<file path="src/rtl/drm_sdp_fifo_if.sv">
// User-side handshake of the DRM-backed FIFO: the producer/consumer (master) and the FIFO (slave).
interface drm_sdp_fifo_if #(
   parameter int ADDR_W = 7,
   parameter int DATA_W = 8
);
   logic              push;
   logic [DATA_W-1:0] push_data;
   logic              full;
   logic              almost_full;
   logic              pop;
   logic [DATA_W-1:0] pop_data;
   logic              pop_valid;
   logic              empty;
   logic              almost_empty;
   logic [ADDR_W:0]   count;
   logic              overflow;
   logic              underflow;

   modport master (
      output push, push_data, pop,
      input  full, almost_full, pop_data, pop_valid, empty, almost_empty,
             count, overflow, underflow
   );

   modport slave (
      input  push, push_data, pop,
      output full, almost_full, pop_data, pop_valid, empty, almost_empty,
             count, overflow, underflow
   );
endinterface

</file>
<file path="src/rtl/drm_sdp_fifo_ctrl.sv">
// FIFO controller sequencing an external simple-dual-port DRM with 1-cycle read latency.
// Pointers are ADDR_W bits; full/empty come from the occupancy count.
module drm_sdp_fifo_ctrl #(
   parameter int ADDR_W    = 7,
   parameter int DATA_W    = 8,
   parameter int AFULL_TH  = 120,
   parameter int AEMPTY_TH = 8
) (
   input  logic              clk,
   input  logic              rst,
   drm_sdp_fifo_if.slave     bus,
   output logic              ram_wr_en,
   output logic [ADDR_W-1:0] ram_wr_addr,
   output logic [DATA_W-1:0] ram_wr_data,
   output logic              ram_wr_byte_en,
   output logic [ADDR_W-1:0] ram_rd_addr,
   input  logic [DATA_W-1:0] ram_rd_data
);
   localparam logic [ADDR_W-1:0] PTR_ONE  = 1;
   localparam logic [ADDR_W:0]   CNT_ONE  = 1;
   localparam logic [ADDR_W:0]   CNT_FULL = {1'b1, {ADDR_W{1'b0}}};
   localparam logic [ADDR_W:0]   AF_TH    = AFULL_TH[ADDR_W:0];
   localparam logic [ADDR_W:0]   AE_TH    = AEMPTY_TH[ADDR_W:0];

   logic [ADDR_W-1:0] wptr_reg, wptr_next;
   logic [ADDR_W-1:0] rptr_reg, rptr_next;
   logic [ADDR_W:0]   count_reg, count_next;
   logic              full_reg, empty_reg;
   logic              afull_reg, aempty_reg;
   logic              pop_valid_reg;
   logic              overflow_reg, underflow_reg;
   logic              push_acc, pop_acc;

   // Acceptance uses the registered flags, so a pop on an empty FIFO never bypasses a same-cycle push.
   always_comb begin
      push_acc   = bus.push & ~full_reg;
      pop_acc    = bus.pop & ~empty_reg;
      wptr_next  = wptr_reg;
      rptr_next  = rptr_reg;
      count_next = count_reg;
      if (push_acc) wptr_next = wptr_reg + PTR_ONE;
      if (pop_acc)  rptr_next = rptr_reg + PTR_ONE;
      case ({push_acc, pop_acc})
         2'b10:   count_next = count_reg + CNT_ONE;
         2'b01:   count_next = count_reg - CNT_ONE;
         default: count_next = count_reg;
      endcase
   end

   always_ff @(posedge clk or posedge rst) begin
      if (rst) begin
         wptr_reg      <= '0;
         rptr_reg      <= '0;
         count_reg     <= '0;
         full_reg      <= 1'b0;
         empty_reg     <= 1'b1;
         afull_reg     <= 1'b0;
         aempty_reg    <= 1'b1;
         pop_valid_reg <= 1'b0;
         overflow_reg  <= 1'b0;
         underflow_reg <= 1'b0;
      end else begin
         wptr_reg      <= wptr_next;
         rptr_reg      <= rptr_next;
         count_reg     <= count_next;
         full_reg      <= (count_next == CNT_FULL);
         empty_reg     <= (count_next == '0);
         afull_reg     <= (count_next >= AF_TH);
         aempty_reg    <= (count_next <= AE_TH);
         pop_valid_reg <= pop_acc;
         if (bus.push && full_reg)  overflow_reg  <= 1'b1;
         if (bus.pop  && empty_reg) underflow_reg <= 1'b1;
      end
   end

   assign ram_wr_en      = push_acc;
   assign ram_wr_addr    = wptr_reg;
   assign ram_wr_data    = bus.push_data;
   assign ram_wr_byte_en = 1'b1;
   assign ram_rd_addr    = rptr_reg;

   // The RAM has no output register, so its read data lines up with pop_valid directly.
   assign bus.pop_data     = ram_rd_data;
   assign bus.pop_valid    = pop_valid_reg;
   assign bus.full         = full_reg;
   assign bus.empty        = empty_reg;
   assign bus.almost_full  = afull_reg;
   assign bus.almost_empty = aempty_reg;
   assign bus.count        = count_reg;
   assign bus.overflow     = overflow_reg;
   assign bus.underflow    = underflow_reg;
endmodule
</file>
<file path="src/flat_wrapper.sv">
// flat-port wrapper written by rule: the top's interface ports become plain ports
module drm_sdp_fifo_ctrl_flat 
#(
   parameter int ADDR_W    = 7,
   parameter int DATA_W    = 8,
   parameter int AFULL_TH  = 120,
   parameter int AEMPTY_TH = 8
)
  (clk, rst, ram_wr_en, ram_wr_addr, ram_wr_data, ram_wr_byte_en, ram_rd_addr, ram_rd_data, bus_push, bus_push_data, bus_pop, bus_full, bus_almost_full, bus_pop_data, bus_pop_valid, bus_empty, bus_almost_empty, bus_count, bus_overflow, bus_underflow);
  drm_sdp_fifo_if #(.ADDR_W(ADDR_W), .DATA_W(DATA_W)) bus_i ();
  input  logic clk;
  input  logic rst;
  output logic ram_wr_en;
  output logic [ADDR_W-1:0] ram_wr_addr;
  output logic [DATA_W-1:0] ram_wr_data;
  output logic ram_wr_byte_en;
  output logic [ADDR_W-1:0] ram_rd_addr;
  input  logic [DATA_W-1:0] ram_rd_data;
  input wire logic [$bits(bus_i.push)-1:0] bus_push;
  input wire logic [$bits(bus_i.push_data)-1:0] bus_push_data;
  input wire logic [$bits(bus_i.pop)-1:0] bus_pop;
  output wire logic [$bits(bus_i.full)-1:0] bus_full;
  output wire logic [$bits(bus_i.almost_full)-1:0] bus_almost_full;
  output wire logic [$bits(bus_i.pop_data)-1:0] bus_pop_data;
  output wire logic [$bits(bus_i.pop_valid)-1:0] bus_pop_valid;
  output wire logic [$bits(bus_i.empty)-1:0] bus_empty;
  output wire logic [$bits(bus_i.almost_empty)-1:0] bus_almost_empty;
  output wire logic [$bits(bus_i.count)-1:0] bus_count;
  output wire logic [$bits(bus_i.overflow)-1:0] bus_overflow;
  output wire logic [$bits(bus_i.underflow)-1:0] bus_underflow;
  assign bus_i.push = bus_push;
  assign bus_i.push_data = bus_push_data;
  assign bus_i.pop = bus_pop;
  assign bus_full = bus_i.full;
  assign bus_almost_full = bus_i.almost_full;
  assign bus_pop_data = bus_i.pop_data;
  assign bus_pop_valid = bus_i.pop_valid;
  assign bus_empty = bus_i.empty;
  assign bus_almost_empty = bus_i.almost_empty;
  assign bus_count = bus_i.count;
  assign bus_overflow = bus_i.overflow;
  assign bus_underflow = bus_i.underflow;
  drm_sdp_fifo_ctrl #(.ADDR_W(ADDR_W), .DATA_W(DATA_W), .AFULL_TH(AFULL_TH), .AEMPTY_TH(AEMPTY_TH)) u_core (.clk(clk), .rst(rst), .bus(bus_i), .ram_wr_en(ram_wr_en), .ram_wr_addr(ram_wr_addr), .ram_wr_data(ram_wr_data), .ram_wr_byte_en(ram_wr_byte_en), .ram_rd_addr(ram_rd_addr), .ram_rd_data(ram_rd_data));
endmodule
</file>
<file path="config.mk">
export PLATFORM = asap7
export DESIGN_NAME = drm_sdp_fifo_ctrl_flat
export DESIGN_NICKNAME = d
export VERILOG_FILES = /design/src/rtl/drm_sdp_fifo_if.sv /design/src/rtl/drm_sdp_fifo_ctrl.sv /design/src/flat_wrapper.sv
export SDC_FILE = /design/constraint.sdc
export NUM_CORES = 1
export LEC_CHECK = 0
export BUFFER_PORTS_ARGS = -buffer_cell BUFx2_ASAP7_75t_R
export CAP_MARGIN = 20
export CORE_ASPECT_RATIO = 0.5
export CORE_UTILIZATION = 25
export CORNER = TC
export DETAILED_ROUTE_END_ITERATION = 10
export PLACE_DENSITY_LB_ADDON = 0.12
export SYNTH_ARGS = -nofsm -noshare
export SYNTH_HDL_FRONTEND = slang
export SYNTH_SLANG_ARGS = --single-unit
</file>
<file path="constraint.sdc">
# times in ps, capacitances in fF
create_clock -name clk -period 340 [get_ports clk]
set_input_delay 68 -clock clk [delete_from_list [all_inputs] [get_ports clk]]
set_output_delay 68 -clock clk [all_outputs]
set_load 1 [all_outputs]
</file>
==> results of run 1 <==
-- worst max-delay path, stage by stage, from the launching register on --
cell	delay, ps
DFFASRHQNx1	71
NAND2x2	26
INVx6	10
NAND2x2	14
INVx4	9
FAx1	42
INVx1	16
AND3x2	23
AO32x1	31
XNOR2x2	31
NOR3x1	20
AND3x2	31
-- worst paths after layout --
check | to | cells past startpoint | slack [ps] | from
worst max register to register | u_core.bus.full$_DFF_PP0_ | 11 | -3 | u_core.bus.empty$_DFF_PP1_
worst min register to register | u_core.bus.underflow$_DFFE_PP0P_ | 2 | 68 | u_core.bus.underflow$_DFFE_PP0P_
max in group asynchronous | u_core.bus.empty$_DFF_PP1_ | 3 | 237 | rst
worst max-delay path | u_core.bus.full$_DFF_PP0_ | 11 | -3 | u_core.bus.empty$_DFF_PP1_
min in group clk | u_core.bus.overflow$_DFFE_PP0P_ | 2 | 36 | bus_push
worst min-delay path | u_core.ram_rd_addr[4]$_DFFE_PP0P_ | 2 | 26 | rst
-- logic make-up after synthesis --
family          after synthesis  synth area share
xor+xnor                     16             0.113
flops                        29             0.478
fa+ha+maj                     1           0.00887
simple gates                 43             0.181
buf+inv                      57             0.142
compound gates               16            0.0747
other cells                   1           0.00190
-- final cells by class --
type / instances / area, um2
Clock inverter: 1 / 0.0729
Inverter: 39 / 1.92
Fill cell: 436 / 58.3
Tap cell: 48 / 1.40
Timing Repair Buffer: 51 / 3.98
Sequential cell: 29 / 11.0
Multi-Input combinational cell: 76 / 8.72
Tie cell: 30 / 1.31
Clock buffer: 7 / 0.758
-- per-layer routing --
metal	vias to the layer above	wire length, um
M3	73	197
M2	825	174
M7	-	0
M6	0	0
M4	56	26
M1	587	-
M5	0	26
-- power by group --
| part | switching [uW] | total [uW] | internal (uW) |
|---|---|---|---|
| logic | 115 | 258 | 144 |
| registers | 36.8 | 193 | 156 |
| clock network | 36.3 | 76.7 | 40.3 |
-- what timing repair did --
action | 4_1_cts | 5_1_grt
resized for setup | 1 | 0
hold endpoints to repair | 0 | 0
pin swaps | 2 | 2
endpoints found under the setup margin | 4 | 4
setup buffers | 0 | 2
-- placed cells by master, fill, tap and decap left out, types with 4 or more instances in the layout --
master,n
INVx1,34
BUFx2,34
TIEHIx1,30
DFFASRHQNx1,29
BUFx3,18
XNOR2x2,13
AND2x2,8
OR3x1,6
AO21x1,5
BUFx4,5
OR2x2,4
AND3x1,4
NAND2x1,4
-- metrics by stage --
| stage | cell area (um2) | setup TNS, ps |
|---|---|---|
| 3_5_place_dp | 28.1 | -68.9 |
| 3_3_place_gp | 28.1 | -61.7 |
| 2_1_floorplan | 24.3 | -12.0 |
| 5_1_grt | 29.2 | -47.7 |
| 6_report | 29.2 | -7.34 |
| 4_1_cts | 29.0 | -9.41 |
==> summary.md, run 1 <==
| Metric | Value |
|---|---|
| Status | finished with violations |
| Failing checks | setup timing |
| DP Worst Slack | -18.4 ps |
| Final GP Congestion | slightly above 0.5 |
| FF+latch count, synth | 29 |
| WHS | around 26 ps |
| Total Power | 528 uW |
| Clock skew | about 3.7 ps |
| M2 GRT Util | 0.0893 |
| Cell Pwr Density | roughly 18000 nW/um2 |
| Drt drc | 0 |
| Site Rows | 24 |
| Peak supply drop | 2340 uV |
| Largest register FFs | 8 |
| Num CTS Buffers | 5 |
| Max-slew headroom | 0.751 |
| Final net count | approximately 250 |
| HPWL after DPL | 339 um |
| Post-synth top area cell | DFFASRHQNx1 |
| Global route overflow | 0 |
| Most frequent cell after synthesis | INVx1 |
| Avg Cell Area, Syn | roughly 0.14 um2 |
| Setup ws final | -2.88 ps |
| GRT Util Overall | 0.0406 |
| Netlist cell types | 31 |
| Routed Antenna Nets | 0 |
| Main flop type after synthesis | DFFASRHQNx1 |
| Final WL | roughly 420 um |
| Port Buffers | 33 |
| Worst-skew pair later-pin latency | about 55 ps |
| Util after Layout | 0.333 |
| Pin count of the biggest net entering global routing | 15 |
| Critical Path RT | between 300 and 400 ps |
| Final setup viols | 3 |
| Crit-path max FO | 5 |
| CTS Sinks | 29 |
| # H-tree levels | 2 |
| Vias in the first global route | about 1500 |
| Std-Cell Core Area | 87.5 um2 |
| Fmax | 2920 MHz |
| Global-route M4 utilization | 0.0161 |
| Worst path arrival time | 380 ps |
| Ant. Diodes | 0 |
| CP Launch Type | register |
| Maximum root-to-sink buffer count | 2 |
| IO Count | between 60 and 70 |
| Worst min-delay path class | input pin to asynchronous set/reset pin |
| Vias post-DR | approximately 1500 |
| Yosys top cell area share | 0.478 |
| Die Wd | between 15 and 20 um |
| # Max-Cap Violations | 0 |
| CTS clk-pin slew, worst paths | 19 ps |
| Final hold violation count | 0 |
| RSZ-0062 raised after global routing | true |
| Async set-reset flop share out of synthesis | 1.00 |
| Synthesized instance count | roughly 160 |
| Kind of end point of the critical path | register |
| Root buf cell | BUFx4 |
| Iter 0 DRT Violations | 16 |
| Routing usage on M3 | 0.0733 |
| Most instantiated cells after synthesis | INVx1 (34), DFFASRHQNx1 (29), BUFx2 (17) |
| Placed insts | around 270 |
| Hold Buf Count CTS | 0 |
| P_leak | between 0.015 and 0.02 uW |
| Finished Layout Cells | 281 |
| Vertical die dimension | a little under 9 um |
| Vias/cell | approximately 5.5 |
| Mapped Area | ~23 um2 |
| Crit Path Category | register to register |
| First-pass GRT wire length | slightly below 700 um |
| Final Max Tran Viols | 0 |
| Synth Warn # | 1 |
| Fraction of layout instances using a drive strength above 1 | 0.433 |
| Initial Utilization | 0.263 |
| WL/cell | around 1.5 um |
| Drt pass-1 iters | 3 |
| Top cells by area, synth | DFFASRHQNx1 (48%), XNOR2x2 (9.1%), INVx1 (6.5%) |
| Die ar. | roughly 140 um2 |
| Area delta synth->final | 26.7% |
| GRT busiest layer | M2 |
| Tmin final | about 340 ps |
| Final period util | 1.01 |
| Register area share after synthesis | 0.478 |
| Worst Max-Slew Pin Slew | 79.5 ps |
| CTS tree | done |
Power figures use the tool's default switching activity.
==> run 2: changes to the inputs <==
Settings changed: ABC_AREA set to 1.
==> run 2 against run 1 <==
Net effect:
- the flow now finishes without violations
- final area is 19% higher
- combinational power increased by 34%
- sequential cell count unchanged
- area after synthesis increased by 22%
- cell count grew 16%
- non-clock buffer count up 8
- synthesized cell count up 22%
- worst hold slack better by 10 ps
- clock skew shrank 1.1 ps
- critical path type unchanged
==> summary.md, run 2 <==
| Metric | Value |
|---|---|
| Status | completed |
| Final Cell Area | 34.8 um2 (+19%) |
| Initial Utilization | 0.258 (-0.00551) |
| Register area share after synthesis | 0.391 (-0.0862) |
| First-pass GRT wire length | 853 um (+23%) |
| Fill cells | 541 (+24%) |
| Max-slew headroom | 0.815 (+0.0638) |
| GRT Util Overall | 0.0428 (+0.00221) |
| Placed insts | 317 (+17%) |
| Vias post-DR | 1752 (+14%) |
| Synthesized instance count | 199 (+22%) |
| Critical Path RT | 379 ps (about the same) |
| Gate power share | 0.566 (+0.077) |
| Main flop type after synthesis | DFFASRHQNx1 |
| Drt pass-1 iters | 2 (-1) |
| CP cell instances | NAND2x2 > NOR2x2 > BUFx6f > OAI21x1 > NOR2x1 > AOI21x1 > INVx1 > AOI21x1 > INVx2 > AOI21x1 > INVx2 > NAND2x2 > INVx3 > NOR2x1 |
| Port Buffers | 33 (unchanged) |
| R2r endpoint | u_core.bus.empty$_DFF_PP1_ |
| Site Rows | 27 (+13%) |
| Clock power share | 0.120 (-0.025) |
| Worst Max-Slew Pin Slew | 59.1 ps (-20.4 ps) |
| DR WL M3 | 231 um (+17%) |
| Sequential Power Share | 0.315 (-0.051) |
| CTS Sinks | 29 (unchanged) |
| Final GP Congestion | 0.529 (+4.5%) |
| Vias/cell | 5.37 (-2.0%) |
| Kind of end point of the critical path | register |
| Final period util | 0.973 (-0.0357) |
| Slowest-stage cell, CP | DFFASRHQNx1 |
| P_sw | 247 uW (+32%) |
| Most common cell after layout, fill and taps aside | INVx1 |
| Top cells by area, synth | DFFASRHQNx1 (39%), XOR2x2 (8.6%), INVx1 (5.4%) |
| Pin count of the biggest net entering global routing | 30 (+15) |
| Yosys top cell area share | 0.391 (-0.0862) |
| Root buf cell | BUFx4 |
| Top layer in use | M5 |
| Post-synth top area cell | DFFASRHQNx1 |
| Maximum root-to-sink buffer count | 2 (unchanged) |
| Most frequent cell after synthesis | INVx1 |
| DP Area | 33.5 um2 (+19%) |
| CTS clk-pin slew, worst paths | 19 ps (about the same) |
| CP Launch Type | register |
| Most numerous cell on the critical path | AOI21x1 |
| Worst-skew pair later-pin latency | 54 ps (about the same) |
| Crit-path max FO | 4 (-1) |
| Clock skew | 2.63 ps (-1.05 ps) |
| Num CTS Buffers | 5 (unchanged) |
| Ant. Diodes | 0 (unchanged) |
| Routed wl M4 | 34 um (+31%) |
| Netlist cell types | 32 (+3.2%) |
| Routed Antenna Nets | 0 (unchanged) |
| Global route overflow | 0 (unchanged) |
| CP delay by family, top | simple AND/OR/NAND/NOR gates |
| WL/cell | 1.62 um (+7.6%) |
| Crit Path Category | register to register |
| IO Count | 67 (unchanged) |
| Largest register FFs | 8 (unchanged) |
| Internal power | 364 uW (+7.1%) |
| Mapped Area | 28.1 um2 (+22%) |
| Register area | 11.0 um2 (unchanged) |
| Final setup viols | 0 (-3) |
| Hold Buf Count CTS | 0 (unchanged) |
| FF+latch count, synth | 29 (unchanged) |
| Peak supply drop | 2630 uV (+12%) |
| Iter 0 DRT Violations | 26 (+10) |
| Final hold violation count | 0 (unchanged) |
| Commonest cells after routing, fill and taps aside | INVx1 (34), BUFx2 (33), TIEHIx1 (30), DFFASRHQNx1 (29), BUFx3 (20) |
| Buffers & Inverters on Critical Path | 5 (+2) |
| Most instantiated cells after synthesis | INVx1 (35), DFFASRHQNx1 (29), BUFx2 (18) |
| P_leak | 0.0235 uW (+18%) |
| TNS Setup | 0 ps (+7.34 ps) |
| Vias in the first global route | 1709 (+17%) |
| WL M2 | 235 um (+35%) |
| RSZ-0062 raised after global routing | true |
| Fraction of layout instances using a drive strength above 1 | 0.401 (-0.0327) |
| Die Wd | 17.0 um (+9.1%) |
| Synth Warn # | 1 (unchanged) |
| Worst min-delay path class | input pin to asynchronous set/reset pin |
| R2R Setup Slk | 9 ps (+12 ps) |
| Worst path arrival time | 369 ps (-11 ps) |
| HPWL after DPL | 421 um (+24%) |
| Cell Pwr Density | 17600 nW/um2 (-2.9%) |
| Final Max Tran Viols | 0 (unchanged) |
| Std-Cell Core Area | 109 um2 (+25%) |
| # H-tree levels | 2 (unchanged) |
| CTS tree | done |
| Area occupied by multi-input gates | 13.3 um2 (+52%) |
| Sw Share | 0.405 (+0.0488) |
| Worst r2r src | u_core.bus.empty$_DFF_PP1_ |
| Avg Cell Area, Syn | 0.141 um2 (about the same) |
| Fmax | 3020 MHz (+3.7%) |
| Async set-reset flop share out of synthesis | 1.00 (unchanged) |
| Finished Layout Cells | 326 (+16%) |
| # Max-Cap Violations | 0 (unchanged) |
| Reg2Reg Depth | 14 (+3) |
| CP peak stage delay | 78 ps (+6 ps) |
| Vertical die dimension | 9.50 um (+8.1%) |
| Die ar. | 161 um2 (+18%) |
| Area delta synth->final | 23.8% |
| Final WL | 528 um (+25%) |
| Drt drc | 0 (unchanged) |
| Tmin final | 331 ps (-12.2 ps) |
| Final net count | 294 (+16%) |
## run 2: cell count changes in the layout (fill, tap and decap cells not counted), sizes merged, moves of 7 or more
| cell | change |
|---|---|
| NOR2 | +19 |
| XNOR2 | -15 |
| XOR2 | +15 |
| NAND2 | +12 |
| AOI21 | +9 |
| BUF | +7 |
| NAND3 | +7 |
| OAI21 | +7 |
## run 2: cells by family after synthesis
kind of cell / synth area share
compound gates: 0.115
xor+xnor: 0.0913
fa+ha+maj: 0.00727
buf+inv: 0.137
flops: 0.391
other cells: 0.00156
simple gates: 0.256
## run 2: through the flow
step                      setup WS, ps  utilization  hold WS (ps)  power (uW)
after floorplan                 -0.671            -          69.3         448
after global placement           -18.9        0.308          67.4         543
after detailed placement         -18.1        0.308          68.3         543
after CTS                        0.888        0.317          36.9         618
after global routing             -9.67        0.319          34.9         642
final                             9.27        0.319          35.7         612
## run 2: timing repair
item                                    4_1_cts  5_1_grt
setup buffers                                 2        1
pin swaps                                     3        7
endpoints found under the setup margin        2        4
gates resized for setup                       2        3
## run 2: worst max-delay path by stage
stage,start,end,slack [ps],depth (start not counted)
detailed placement,bus_pop,u_core.bus.empty$_DFF_PP1_,-18,15
global route,u_core.bus.empty$_DFF_PP1_,u_core.bus.empty$_DFF_PP1_,-10,14
finish,u_core.bus.empty$_DFF_PP1_,u_core.bus.empty$_DFF_PP1_,9,14
floorplan,u_core.bus.empty$_DFF_PP1_,u_core.bus.empty$_DFF_PP1_,-0.7,11
CTS,u_core.bus.empty$_DFF_PP1_,u_core.bus.empty$_DFF_PP1_,0.9,14
global placement,bus_pop,u_core.bus.empty$_DFF_PP1_,-19,15
## run 2: metal layers
metal,track usage,vias to the layer above
M1,-,694
M2,0.0993,941
M3,0.0758,70
M4,0.0176,47
M5,0.0175,0
M6,0,0
M7,0,-
## run 2: final cells by class
| class | instances | share of cell area |
|---|---|---|
| multi-input combinational | 108 | 0.382 |
| sequential | 29 | 0.316 |
| timing repair buffer | 59 | 0.145 |
| inverter | 40 | 0.0541 |
| tap | 54 | 0.0453 |
| tie | 30 | 0.0377 |
| clock buffer | 6 | 0.0205 |
## run 2: power by group through the flow
stage | Clock (uW) | Sequential, uW | Combinational, uW
finish | 73.2 | 192 | 346
global route | 79.0 | 196 | 367
CTS | 75.5 | 193 | 350
detailed placement | 0 | 196 | 347
global placement | 0 | 195 | 347
floorplan | 0 | 192 | 256
## run 2: tightest hold or removal path, cell delays in order
cell	delay [ps]
BUFx2	15
INVx1	9
BUFx6f	29
